File: src/rtl/id_ex_operand_stage_if.sv
// ID-to-EX bundle: decoded instruction from ID, MEM/WB writeback taps, and the
// operands/control presented to the ALU. master drives ID side, slave is the stage.
interface id_ex_operand_stage_if #(
  parameter int XLEN = 32,
  parameter int REGW = 5
);
  logic            id_valid;
  logic [XLEN-1:0] id_pc;
  logic [XLEN-1:0] id_rs1_data;
  logic [XLEN-1:0] id_rs2_data;
  logic [XLEN-1:0] id_imm;
  logic [REGW-1:0] id_rs1;
  logic [REGW-1:0] id_rs2;
  logic [REGW-1:0] id_rd;
  logic [2:0]      id_alu_op;
  logic            id_asel;
  logic            id_bsel;
  logic            id_rf_we;
  logic            id_is_load;
  logic            id_uses_rs1;
  logic            id_uses_rs2;
  logic            stall;
  logic            flush;
  logic            mem_rf_we;
  logic [REGW-1:0] mem_rd;
  logic [XLEN-1:0] mem_wd;
  logic            wb_rf_we;
  logic [REGW-1:0] wb_rd;
  logic [XLEN-1:0] wb_wd;
  logic            load_use;
  logic            ex_valid;
  logic [XLEN-1:0] ex_A;
  logic [XLEN-1:0] ex_B;
  logic [2:0]      ex_alu_op;
  logic [XLEN-1:0] ex_store_data;
  logic [REGW-1:0] ex_rd;
  logic            ex_rf_we;
  logic            ex_is_load;
  logic [XLEN-1:0] ex_pc;

  modport master (
    output id_valid, id_pc, id_rs1_data, id_rs2_data, id_imm, id_rs1, id_rs2, id_rd,
           id_alu_op, id_asel, id_bsel, id_rf_we, id_is_load, id_uses_rs1, id_uses_rs2,
           stall, flush, mem_rf_we, mem_rd, mem_wd, wb_rf_we, wb_rd, wb_wd,
    input  load_use, ex_valid, ex_A, ex_B, ex_alu_op, ex_store_data, ex_rd, ex_rf_we,
           ex_is_load, ex_pc
  );

  modport slave (
    input  id_valid, id_pc, id_rs1_data, id_rs2_data, id_imm, id_rs1, id_rs2, id_rd,
           id_alu_op, id_asel, id_bsel, id_rf_we, id_is_load, id_uses_rs1, id_uses_rs2,
           stall, flush, mem_rf_we, mem_rd, mem_wd, wb_rf_we, wb_rd, wb_wd,
    output load_use, ex_valid, ex_A, ex_B, ex_alu_op, ex_store_data, ex_rd, ex_rf_we,
           ex_is_load, ex_pc
  );
endinterface

File: src/rtl/id_ex_operand_stage.sv
// ID/EX pipeline register with load-use bubbling, capture-time WB bypass and
// combinational MEM/WB forwarding in front of the ALU.
module id_ex_operand_stage #(
  parameter int XLEN = 32,
  parameter int REGW = 5
) (
  input logic                  cpu_clk,
  input logic                  cpu_rst,
  id_ex_operand_stage_if.slave bus
);
  localparam int NSRC = 2;

  typedef struct packed {
    logic            valid;
    logic [XLEN-1:0] pc;
    logic [XLEN-1:0] rs1v;
    logic [XLEN-1:0] rs2v;
    logic [XLEN-1:0] imm;
    logic [REGW-1:0] rs1;
    logic [REGW-1:0] rs2;
    logic [REGW-1:0] rd;
    logic [2:0]      alu_op;
    logic            asel;
    logic            bsel;
    logic            rf_we;
    logic            is_load;
  } ex_slot_t;

  ex_slot_t ex, cap;
  logic     load_use;

  logic [NSRC-1:0][REGW-1:0] src;
  logic [NSRC-1:0][XLEN-1:0] held;
  logic [NSRC-1:0][XLEN-1:0] fwd;

  // Only a valid load with a real destination can stall a dependent reader.
  assign load_use = ex.valid & ex.is_load & (ex.rd != '0) & bus.id_valid &
                    ((bus.id_uses_rs1 & (bus.id_rs1 == ex.rd)) |
                     (bus.id_uses_rs2 & (bus.id_rs2 == ex.rd)));

  always_comb begin
    cap         = '0;
    cap.valid   = bus.id_valid;
    cap.pc      = bus.id_pc;
    cap.imm     = bus.id_imm;
    cap.rs1     = bus.id_rs1;
    cap.rs2     = bus.id_rs2;
    cap.rd      = bus.id_rd;
    cap.alu_op  = bus.id_alu_op;
    cap.asel    = bus.id_asel;
    cap.bsel    = bus.id_bsel;
    cap.rf_we   = bus.id_rf_we & bus.id_valid;
    cap.is_load = bus.id_is_load & bus.id_valid;
    // Regfile write and read land on the same edge; take the value being written.
    cap.rs1v    = (bus.wb_rf_we && bus.wb_rd != '0 && bus.wb_rd == bus.id_rs1) ?
                  bus.wb_wd : bus.id_rs1_data;
    cap.rs2v    = (bus.wb_rf_we && bus.wb_rd != '0 && bus.wb_rd == bus.id_rs2) ?
                  bus.wb_wd : bus.id_rs2_data;
  end

  always_ff @(posedge cpu_clk) begin
    if (cpu_rst)        ex <= '0;
    else if (bus.flush) ex <= '0;
    else if (!bus.stall) begin
      if (load_use) ex <= '0;
      else          ex <= cap;
    end
  end

  assign src[0]  = ex.rs1;
  assign src[1]  = ex.rs2;
  assign held[0] = ex.rs1v;
  assign held[1] = ex.rs2v;

  // MEM is the younger producer, so it wins over WB; x0 is never forwarded.
  for (genvar g = 0; g < NSRC; g++) begin : g_fwd
    assign fwd[g] = (bus.mem_rf_we && bus.mem_rd != '0 && bus.mem_rd == src[g]) ? bus.mem_wd :
                    (bus.wb_rf_we  && bus.wb_rd  != '0 && bus.wb_rd  == src[g]) ? bus.wb_wd  :
                    held[g];
  end

  assign bus.load_use      = load_use;
  assign bus.ex_valid      = ex.valid;
  assign bus.ex_A          = ex.asel ? ex.pc  : fwd[0];
  assign bus.ex_B          = ex.bsel ? ex.imm : fwd[1];
  assign bus.ex_alu_op     = ex.alu_op;
  assign bus.ex_store_data = fwd[1];
  assign bus.ex_rd         = ex.rd;
  assign bus.ex_rf_we      = ex.rf_we;
  assign bus.ex_is_load    = ex.is_load;
  assign bus.ex_pc         = ex.pc;
endmodule

File: src/flat_wrapper.sv
// flat-port wrapper written by rule: the top's interface ports become plain ports
module id_ex_operand_stage_flat 
#(
  parameter int XLEN = 32,
  parameter int REGW = 5
)
  (cpu_clk, cpu_rst, bus_id_valid, bus_id_pc, bus_id_rs1_data, bus_id_rs2_data, bus_id_imm, bus_id_rs1, bus_id_rs2, bus_id_rd, bus_id_alu_op, bus_id_asel, bus_id_bsel, bus_id_rf_we, bus_id_is_load, bus_id_uses_rs1, bus_id_uses_rs2, bus_stall, bus_flush, bus_mem_rf_we, bus_mem_rd, bus_mem_wd, bus_wb_rf_we, bus_wb_rd, bus_wb_wd, bus_load_use, bus_ex_valid, bus_ex_A, bus_ex_B, bus_ex_alu_op, bus_ex_store_data, bus_ex_rd, bus_ex_rf_we, bus_ex_is_load, bus_ex_pc);
  id_ex_operand_stage_if #(.XLEN(XLEN), .REGW(REGW)) bus_i ();
  input logic cpu_clk;
  input logic cpu_rst;
  input wire logic [$bits(bus_i.id_valid)-1:0] bus_id_valid;
  input wire logic [$bits(bus_i.id_pc)-1:0] bus_id_pc;
  input wire logic [$bits(bus_i.id_rs1_data)-1:0] bus_id_rs1_data;
  input wire logic [$bits(bus_i.id_rs2_data)-1:0] bus_id_rs2_data;
  input wire logic [$bits(bus_i.id_imm)-1:0] bus_id_imm;
  input wire logic [$bits(bus_i.id_rs1)-1:0] bus_id_rs1;
  input wire logic [$bits(bus_i.id_rs2)-1:0] bus_id_rs2;
  input wire logic [$bits(bus_i.id_rd)-1:0] bus_id_rd;
  input wire logic [$bits(bus_i.id_alu_op)-1:0] bus_id_alu_op;
  input wire logic [$bits(bus_i.id_asel)-1:0] bus_id_asel;
  input wire logic [$bits(bus_i.id_bsel)-1:0] bus_id_bsel;
  input wire logic [$bits(bus_i.id_rf_we)-1:0] bus_id_rf_we;
  input wire logic [$bits(bus_i.id_is_load)-1:0] bus_id_is_load;
  input wire logic [$bits(bus_i.id_uses_rs1)-1:0] bus_id_uses_rs1;
  input wire logic [$bits(bus_i.id_uses_rs2)-1:0] bus_id_uses_rs2;
  input wire logic [$bits(bus_i.stall)-1:0] bus_stall;
  input wire logic [$bits(bus_i.flush)-1:0] bus_flush;
  input wire logic [$bits(bus_i.mem_rf_we)-1:0] bus_mem_rf_we;
  input wire logic [$bits(bus_i.mem_rd)-1:0] bus_mem_rd;
  input wire logic [$bits(bus_i.mem_wd)-1:0] bus_mem_wd;
  input wire logic [$bits(bus_i.wb_rf_we)-1:0] bus_wb_rf_we;
  input wire logic [$bits(bus_i.wb_rd)-1:0] bus_wb_rd;
  input wire logic [$bits(bus_i.wb_wd)-1:0] bus_wb_wd;
  output wire logic [$bits(bus_i.load_use)-1:0] bus_load_use;
  output wire logic [$bits(bus_i.ex_valid)-1:0] bus_ex_valid;
  output wire logic [$bits(bus_i.ex_A)-1:0] bus_ex_A;
  output wire logic [$bits(bus_i.ex_B)-1:0] bus_ex_B;
  output wire logic [$bits(bus_i.ex_alu_op)-1:0] bus_ex_alu_op;
  output wire logic [$bits(bus_i.ex_store_data)-1:0] bus_ex_store_data;
  output wire logic [$bits(bus_i.ex_rd)-1:0] bus_ex_rd;
  output wire logic [$bits(bus_i.ex_rf_we)-1:0] bus_ex_rf_we;
  output wire logic [$bits(bus_i.ex_is_load)-1:0] bus_ex_is_load;
  output wire logic [$bits(bus_i.ex_pc)-1:0] bus_ex_pc;
  assign bus_i.id_valid = bus_id_valid;
  assign bus_i.id_pc = bus_id_pc;
  assign bus_i.id_rs1_data = bus_id_rs1_data;
  assign bus_i.id_rs2_data = bus_id_rs2_data;
  assign bus_i.id_imm = bus_id_imm;
  assign bus_i.id_rs1 = bus_id_rs1;
  assign bus_i.id_rs2 = bus_id_rs2;
  assign bus_i.id_rd = bus_id_rd;
  assign bus_i.id_alu_op = bus_id_alu_op;
  assign bus_i.id_asel = bus_id_asel;
  assign bus_i.id_bsel = bus_id_bsel;
  assign bus_i.id_rf_we = bus_id_rf_we;
  assign bus_i.id_is_load = bus_id_is_load;
  assign bus_i.id_uses_rs1 = bus_id_uses_rs1;
  assign bus_i.id_uses_rs2 = bus_id_uses_rs2;
  assign bus_i.stall = bus_stall;
  assign bus_i.flush = bus_flush;
  assign bus_i.mem_rf_we = bus_mem_rf_we;
  assign bus_i.mem_rd = bus_mem_rd;
  assign bus_i.mem_wd = bus_mem_wd;
  assign bus_i.wb_rf_we = bus_wb_rf_we;
  assign bus_i.wb_rd = bus_wb_rd;
  assign bus_i.wb_wd = bus_wb_wd;
  assign bus_load_use = bus_i.load_use;
  assign bus_ex_valid = bus_i.ex_valid;
  assign bus_ex_A = bus_i.ex_A;
  assign bus_ex_B = bus_i.ex_B;
  assign bus_ex_alu_op = bus_i.ex_alu_op;
  assign bus_ex_store_data = bus_i.ex_store_data;
  assign bus_ex_rd = bus_i.ex_rd;
  assign bus_ex_rf_we = bus_i.ex_rf_we;
  assign bus_ex_is_load = bus_i.ex_is_load;
  assign bus_ex_pc = bus_i.ex_pc;
  id_ex_operand_stage #(.XLEN(XLEN), .REGW(REGW)) u_core (.cpu_clk(cpu_clk), .cpu_rst(cpu_rst), .bus(bus_i));
endmodule
File: config.mk
export PLATFORM = ihp-sg13g2
export DESIGN_NAME = id_ex_operand_stage_flat
export DESIGN_NICKNAME = d
export VERILOG_FILES = /design/src/rtl/id_ex_operand_stage_if.sv /design/src/rtl/id_ex_operand_stage.sv /design/src/flat_wrapper.sv
export SDC_FILE = /design/constraint.sdc
export NUM_CORES = 1
export LEC_CHECK = 0
export BUFFER_PORTS_ARGS = -buffer_cell sg13g2_buf_2
export CELL_PAD_IN_SITES_DETAIL_PLACEMENT = 1
export CELL_PAD_IN_SITES_GLOBAL_PLACEMENT = 1
export CORE_MARGIN = 20
export CORE_UTILIZATION = 38
export CTS_BUF_LIST = sg13g2_buf_16
export DETAILED_ROUTE_END_ITERATION = 7
export MAX_ROUTING_LAYER = Metal4
export PLACE_DENSITY = 0.78
export SYNTH_ARGS = -nofsm -noshare
export SYNTH_HDL_FRONTEND = slang
export SYNTH_SLANG_ARGS = --single-unit
File: constraint.sdc
create_clock -name cpu_clk -period 2.9 [get_ports cpu_clk]
set_clock_uncertainty 0.15 [all_clocks]
set_input_delay 0.435 -clock cpu_clk [delete_from_list [all_inputs] [get_ports cpu_clk]]
set_output_delay 0.435 -clock cpu_clk [all_outputs]
set_load 0.1 [all_outputs]
==> results of run 1 <==
==> worst max-delay path by stage <==
| stage | from | to | slack (ns) | cells past startpoint |
|---|---|---|---|---|
| finish | bus_wb_rd[1] | bus_ex_A[22] | 0.21 | 11 |
| global route | u_core.ex[13] | bus_ex_B[11] | 0.05 | 10 |
| CTS | u_core.ex[18] | bus_ex_A[22] | 0.04 | 10 |
| detailed placement | bus_wb_rd[1] | bus_ex_A[22] | 0.09 | 11 |
| global placement | bus_wb_rd[1] | bus_ex_A[24] | 0.17 | 11 |
| floorplan | bus_wb_rd[3] | bus_ex_B[0] | 0.06 | 8 |
==> logic make-up after synthesis <==
family	Yosys count
AND/OR/NAND/NOR	400
other	1
XOR/XNOR	41
AO/OA/AOI/OAI	306
flip-flops	151
multiplexers	105
buffers and inverters	197
==> critical path: stages <==
cell,delay (ns)
buf_2,0.12
xnor2_1,0.13
nand4_1,0.20
nor3_2,0.15
buf_8,0.12
buf_1,0.17
buf_2,0.17
a21oi_1,0.08
a221oi_1,0.22
a21o_1,0.17
buf_16,0.11
==> power by group <==
| part | switching (mW) | total, mW | internal (mW) |
|---|---|---|---|
| registers | 0.0356 | 2.94 | 2.90 |
| clock network | 0.914 | 3.37 | 2.45 |
| logic | 0.683 | 1.20 | 0.521 |
==> state kept, by name (all words and copies together) (netlist names) <==
signal,count
u_core.ex,108
u_core.bus.ex_is_load,1
u_core.bus.ex_alu_op,3
u_core.bus.ex_rd,5
u_core.bus.ex_valid,1
u_core.bus.ex_rf_we,1
u_core.bus.ex_pc,32
==> cell type report <==
class / instances / area share [%]
clock buffer: 49 / 7.806
clock inverter: 9 / 0.1721
inverter: 35 / 0.6691
multi-input combinational: 852 / 32.89
sequential: 151 / 25.98
tie: 151 / 3.849
timing repair buffer: 550 / 28.63
==> placed cells by master (no fill, tap or decap), types with 2 or more instances in the layout <==
| master | n |
|---|---|
| buf_2 | 285 |
| buf_1 | 165 |
| dfrbpq_1 | 151 |
| tiehi | 151 |
| buf_16 | 143 |
| mux2_1 | 105 |
| nor2_1 | 86 |
| nor2b_1 | 85 |
| a22oi_1 | 85 |
| nand2_1 | 84 |
| o21ai_1 | 74 |
| nand3_1 | 70 |
| a221oi_1 | 55 |
| inv_1 | 44 |
| a21oi_1 | 37 |
| and2_1 | 32 |
| a21oi_2 | 30 |
| nand2b_1 | 25 |
| a21o_1 | 24 |
| xnor2_1 | 21 |
| xor2_1 | 20 |
| nand4_1 | 5 |
| nor4_1 | 4 |
| buf_4 | 4 |
| nor4_2 | 2 |
| nor3_1 | 2 |
| buf_8 | 2 |
==> metal layers <==
layer	GRT usage, %	routed length (um)	up-vias	share of wire [%]
Metal2	30.71	34190	5184	51
Metal4	0.7454	2803	0	4.2
Metal3	20.62	30450	335	45
Metal1	-	-	5335	-
Metal5	-	0	-	0
==> impl_metrics.json, run 1 <==
{
  "worstSetupStartpointType": "primary input",
  "hold_violations": 0,
  "synth.most_common_cell": "dfrbpq_1",
  "num_vias": 10850,
  "regArea_mm2": 0.007397,
  "nWellTaps": 0,
  "synth.yosys.seq_area_share_pct": 39.85,
  "post-place-ws_ns": 0.09327,
  "violations": "fanout limit",
  "fin_ws_ns": 0.2100,
  "required_ns": 2.32,
  "grt_pass1_vias": 11560,
  "synth_mux_area_share_pct": 10.26,
  "synth_top_area_share_pct": 39.85,
  "maxClockFrequency_mhz": 371.7,
  "synth_area_mm2": 0.01857,
  "place_inst": 1739,
  "drt_first_pass_iters": 5,
  "drv_fanout": 1,
  "end_kind": "output port",
  "fin_crit_sh_pct": 92.76,
  "power.density_mw_per_mm2": 263.9,
  "worstPathMaxFanout": 8,
  "initial_utilization_pct": 39.03,
  "post_cts_resized": 0,
  "port_buffers": 372,
  "cts_made_buffers": 49,
  "r2r_end": "u_core.ex[30]",
  "synth_commonest_cells": "dfrbpq_1 (151), buf_1 (116), mux2_1 (105)",
  "synth_comb_area_leader": "compound AO/OA/AOI/OAI gates",
  "grt_pass1_wl_um": 96630,
  "wire_per_inst_um": 37.53,
  "antenna_left": 0,
  "ys_seq_elements": 151,
  "chipWidth_um": 261.0,
  "fillers": 3066,
  "setup_violations": 0,
  "slew_violations": 0,
  "ff2ff_path_depth": 9,
  "totalPowerFinal_mw": 7.513,
  "num_rows": 57,
  "cts_hold_buffers": 0,
  "dp_hpwl_um": 56000,
  "syn_area_per_cell_um2": 15.46,
  "p_leak_nw": 1309,
  "die_h_um": 261.0,
  "synthSimpleGateAreaFrac_pct": 18.11,
  "overflow": 0,
  "max-vdd-ir-drop_mv": 5.100,
  "dieArea_mm2": 0.06814,
  "synth_compound_gate_area_share_pct": 18.76,
  "netlist_top_cells_area": "dfrbpq_1 (40%), mux2_1 (10%), a22oi_1 (5.0%), buf_1 (4.5%), a221oi_1 (4.3%)",
  "setup.worst_path.class": "primary input to output port",
  "htreeDepth": 5,
  "root_buffer": "buf_16",
  "finalNonFillerCells": 1797,
  "status": "finished, violations left",
  "maxCapViolCount": 0,
  "worst_skew_pair.late_latency_ns": 0.28,
  "slew_headroom_pct": 86.83,
  "hold-path-endpoint": "u_core.ex[116]",
  "synth-main-ff-cell": "dfrbpq_1",
  "final_core_util_pct": 59.85,
  "cts_setup_buffers": 0,
  "min_period_ns": 2.690,
  "clockBufferDepth": 3,
  "rrSetupSlack_ns": 0.98,
  "pin_count": 373,
  "drive_gt1_share_pct": 26.10,
  "drc": 0,
  "min_from": "u_core.ex[116]",
  "yosys_warnings": 1,
  "rsz0062_at_grt": "no",
  "antenna_found_initial": 0,
  "drt_wl_total_um": 67450,
  "timing.hold.ws_ns": 0.1468,
  "cts.sinks": 151,
  "fin_area_mm2": 0.02847,
  "core_area_mm2": 0.04757,
  "tritoncts": "built",
  "multi_input_comb_area_mm2": 0.009366,
  "setup_tns_ns": 0,
  "worst_slew_pin_slew_ns": 0.3302,
  "synth_cell_type_count": 32,
  "antenna_cells": 0,
  "placed_area_mm2": 0.02618,
  "clk_pin_slew_ns": 0.02,
  "nNetsFinal": 2023,
  "drt_iter0_drc": 676,
  "synth_xor_area_share_pct": 3.206,
  "syn_inst": 1201,
  "vias_per_cell": 6.040,
  "synthToLayoutAreaGrowth_pct": 53.36,
  "r2r-start": "u_core.bus.ex_rd[2]",
  "track_usage_pct": 17.63,
  "hold_path_class": "flip-flop to flip-flop",
  "gp_congestion": 0.7555,
  "cp.arrival_ns": 2.10,
  "min_path_cells": 2,
  "grt_max_degree": 17,
  "yosys.area.top_type": "dfrbpq_1"
}
(Power assumes the default switching activity.)
==> inputs of run 2 (changes only) <==
CORE_UTILIZATION = 44   (was 38)
PLACE_DENSITY = 0.89   (was 0.78)
==> impl_metrics.json, run 2 (synthesis gave the netlist of run 1 again) <==
{
  "min_from": "u_core.ex[72]",
  "cts_made_buffers": 49,
  "clk_pin_slew_ns": 0.02,
  "htreeDepth": 5,
  "power.density_mw_per_mm2": 269.5,
  "antenna_found_initial": 0,
  "drt_first_pass_iters": 5,
  "grt_max_degree": 17,
  "nWellTaps": 0,
  "end_kind": "output port",
  "antenna_cells": 0,
  "largest_register": "u_core.ex",
  "gp_congestion": 0.7713,
  "chipWidth_um": 245.4,
  "fin_crit_sh_pct": 95.83,
  "required_ns": 2.32,
  "min_period_ns": 2.779,
  "max-vdd-ir-drop_mv": 7.877,
  "p_leak_nw": 890.5,
  "largest_reg_flops": 108,
  "drive_gt1_share_pct": 26.34,
  "rrSetupSlack_ns": 0.76,
  "pin_count": 373,
  "finalNonFillerCells": 1796,
  "status": "finished, violations left",
  "grt_pass1_vias": 11830,
  "violations": "fanout limit",
  "initial_utilization_pct": 45.22,
  "slew_headroom_pct": 78.34,
  "setup_tns_ns": 0,
  "antenna_left": 0,
  "drv_fanout": 1,
  "startpoint": "u_core.ex[18]",
  "overflow": 0,
  "grt_pass1_wl_um": 104000,
  "nNetsFinal": 2022,
  "hold_violations": 0,
  "slew_violations": 0,
  "clockBufferDepth": 3,
  "drc": 0,
  "vias_per_cell": 6.547,
  "setup_violations": 0,
  "tritoncts": "built",
  "worst_skew_pair.late_latency_ns": 0.29,
  "maxCapViolCount": 0,
  "wire_per_inst_um": 40.62,
  "num_rows": 53,
  "place_inst": 1738,
  "drt_iter0_drc": 956,
  "fin_ws_ns": 0.1211,
  "layout_commonest_cell": "buf_2",
  "track_usage_pct": 21.47,
  "synthToLayoutAreaGrowth_pct": 51.14,
  "worst_slew_pin_slew_ns": 0.5432,
  "cts.sinks": 151,
  "core_area_mm2": 0.04106,
  "drt_wl_total_um": 72950,
  "root_buffer": "buf_16",
  "rsz0062_at_grt": "no",
  "cp.arrival_ns": 2.19,
  "final_cell_mix": "buf_2 (298), buf_1 (162), dfrbpq_1 (151), tiehi (151), buf_16 (131)",
  "r2r-start": "u_core.bus.ex_rd[1]",
  "dp_hpwl_um": 55950,
  "final_core_util_pct": 68.34,
  "setup.worst_path.class": "flip-flop to output port",
  "hold_path_class": "flip-flop to flip-flop",
  "die_h_um": 245.4,
  "port_buffers": 372,
  "post-place-ws_ns": -0.05556,
  "worstSetupStartpointType": "flip-flop",
  "dieArea_mm2": 0.06023,
  "maxClockFrequency_mhz": 359.9,
  "num_vias": 11760,
  "worstPathMaxFanout": 8
}
==> run 2: changes by cell type in the layout (fill, tap and decap cells not counted), sizes merged <==
cell / previous run / this run
buf: 599 / 598
==> run 2: path summary, 6_finish.rpt <==
check        cells after the start             end
max                             11     bus_ex_A[9]
min                              2   u_core.ex[72]
max reg2reg                      9  u_core.ex[109]
min reg2reg                      2   u_core.ex[72]
==> run 2: timing repair <==
action | in CTS | in global routing
pin swaps | 1 | 2
gates resized for setup | 1 | 6
cloned | 0 | 0
setup buffers | 0 | 0
hold buffers | 0 | 0
endpoints found under the setup margin | 9 | 6
==> run 2: per-layer routing <==
metal   GRT usage [%]  vias to the layer above  wire length [um]
Metal5              -                        -                 0
Metal4          1.489                        0              4878
Metal3          22.13                      599             29570
Metal2          40.61                     5835             38510
Metal1              -                     5324                 -
==> run 2: power breakdown <==
part | switching [mW] | total (mW) | internal [mW]
combinational | 0.698 | 1.19 | 0.495
sequential | 0.0385 | 2.94 | 2.90
clock | 0.971 | 3.43 | 2.46
total | 1.71 | 7.56 | 5.85
==> run 2: stage by stage <==
| stage | power, mW | hold slack, ns | instance area [um2] |
|---|---|---|---|
| after floorplan | 3.587 | 0.1215 | 19660 |
| after global placement | 4.082 | 0.1367 | 25750 |
| after detailed placement | 4.113 | 0.1410 | 25750 |
| after CTS | 7.538 | 0.1439 | 28030 |
| after global routing | 7.712 | 0.1586 | 28060 |
| final | 7.563 | 0.1550 | 28060 |
==> run 2: layout make-up <==
cell class	count	area, um2
flip-flops and latches	151	7397
inverters	35	190.5
clock buffers	49	2223
fillers	2599	13000
tie cells	151	1096
repair buffers	549	7728
clock inverters	9	48.99
multi-input cells	852	9379
==> run 2: critical path: stages (launching register included) <==
cell	delay [ns]
dfrbpq_1	0.23
xnor2_1	0.12
nand3_1	0.13
nor4_2	0.25
buf_4	0.19
buf_2	0.14
buf_2	0.17
buf_1	0.15
a21oi_1	0.10
o21ai_1	0.09
nand2_1	0.10
buf_2	0.21
==> inputs of run 3 (changes only) <==
BUFFER_PORTS_ARGS = default   (was -buffer_cell sg13g2_buf_2)
CORE_UTILIZATION = 53   (was 44)
DONT_BUFFER_PORTS = 1   (was default)
PLACE_DENSITY = 0.88   (was 0.89)
==> impl_metrics.json, run 3 (synthesis gave the netlist of run 1 again) <==
{
  "initial_utilization_pct": 54.80,
  "final_core_util_pct": 68.11,
  "final_cell_mix": "dfrbpq_1 (151), tiehi (151), buf_1 (129), mux2_1 (105), nor2_1 (86)",
  "setup.worst_path.class": "flip-flop to output port",
  "setup_violations": 0,
  "chipWidth_um": 227.2,
  "clockBufferDepth": 3,
  "power.density_mw_per_mm2": 312.7,
  "num_rows": 48,
  "place_inst": 1425,
  "critical_path.cell_chain": "xnor2_1, nand4_1, nor3_1, buf_8, buf_1, buf_1, a21oi_1, a221oi_1, a21o_1, buf_8",
  "port_buffers": 0,
  "timing.hold.ws_ns": 0.1256,
  "vias_per_cell": 7.082,
  "worst_slew_pin_slew_ns": 0.5458,
  "setup_tns_ns": 0,
  "largest_register": "u_core.ex",
  "worst_skew_pair.late_latency_ns": 0.29,
  "synthToLayoutAreaGrowth_pct": 24.27,
  "path_delay_family": "buffers and inverters",
  "slew_headroom_pct": 78.23,
  "wl_metal4_um": 4644,
  "status": "finished, violations left",
  "nNetsFinal": 1709,
  "cpPeakStageDelay_ns": 0.29,
  "fin_crit_sh_pct": 92.43,
  "slowest_stage": "a221oi_1",
  "core_area_mm2": 0.03388,
  "clk_pin_slew_ns": 0.02,
  "root_buffer": "buf_16",
  "htreeDepth": 5,
  "drt_wl_total_um": 65650,
  "cts_hold_buffers": 0,
  "drt_first_pass_iters": 5,
  "gp_congestion": 0.7781,
  "dieArea_mm2": 0.05160,
  "fillers": 2182,
  "drc": 0,
  "overflow": 0,
  "drive_gt1_share_pct": 12.81,
  "maxCapViolCount": 0,
  "rsz0062_at_grt": "no",
  "tritoncts": "built",
  "wire_per_inst_um": 44.27,
  "finalNonFillerCells": 1483,
  "worstSetupStartpointType": "flip-flop",
  "maxClockFrequency_mhz": 373.1,
  "largest_reg_flops": 108,
  "drv_fanout": 1,
  "p_leak_nw": 687.7,
  "slew_violations": 0,
  "cts.sinks": 151,
  "hold_path_class": "primary input to flip-flop",
  "antenna_cells": 0,
  "wl_metal2_um": 33660,
  "cts_setup_buffers": 0,
  "wl_metal3_um": 27340,
  "crit_buf_inv": 4,
  "cp.arrival_ns": 2.10,
  "end_kind": "output port",
  "max-vdd-ir-drop_mv": 4.094,
  "cts_made_buffers": 49,
  "min_period_ns": 2.680,
  "grt_max_degree": 238,
  "pin_count": 373,
  "required_ns": 2.32,
  "antenna_found_initial": 0,
  "dp_hpwl_um": 47460,
  "drt_iter0_drc": 1001,
  "die_h_um": 227.2,
  "track_usage_pct": 22.87,
  "totalPowerFinal_mw": 7.214,
  "grt_pass1_vias": 10350,
  "hold_violations": 0,
  "num_vias": 10500,
  "worstPathMaxFanout": 8,
  "violations": "fanout limit",
  "grt_pass1_wl_um": 93410,
  "antenna_left": 0,
  "nWellTaps": 0
}
run 3: cell types whose count changed in the layout (fill, tap and decap cells not counted), sizes merged:
cell  before  now
buf      598  285
run 3: report_power, final:
part           internal (mW)  total (mW)  switching (mW)
Sequential              2.90        3.00          0.0959
Combinational          0.268       0.787           0.519
Clock                   2.46        3.43           0.972
run 3: per-stage QoR:
step                setup slack, ns  instance area, um2
floorplan                   0.06314               19660
global placement             0.3803               20790
detailed placement           0.2972               20790
CTS                          0.1278               23060
global route                0.05761               23070
finish                       0.2195               23070
run 3: final cells by class:
cell class	count	area (um2)	share of cell area, %
clock inverter	9	48.99	0.2123
timing repair buffer	236	2760	11.96
tie	151	1096	4.750
inverter	35	190.5	0.8257
sequential	151	7397	32.06
clock buffer	49	2223	9.633
multi-input combinational	852	9359	40.56
run 3: per-layer routing:
layer	share of wire (%)	track usage, %
Metal4	7.1	1.759
Metal3	42	23.86
Metal2	51	42.71
Metal5	0	-
run 3: path summary, 6_finish.rpt:
kind,depth (start not counted),startpoint,endpoint,slack [ns]
setup / recovery,10,u_core.ex[19],bus_ex_A[14],0.22
hold / removal,2,bus_id_is_load,u_core.bus.ex_is_load,0.13
setup reg to reg,9,u_core.bus.ex_rd[2],u_core.bus.ex_pc[13],0.46
hold reg to reg,2,u_core.ex[116],u_core.ex[116],0.15
run 3: timing repair:
item | CTS | global route
hold endpoints to repair | 0 | 0
endpoints found under the setup margin | 0 | 2
gates resized for setup | 0 | 1
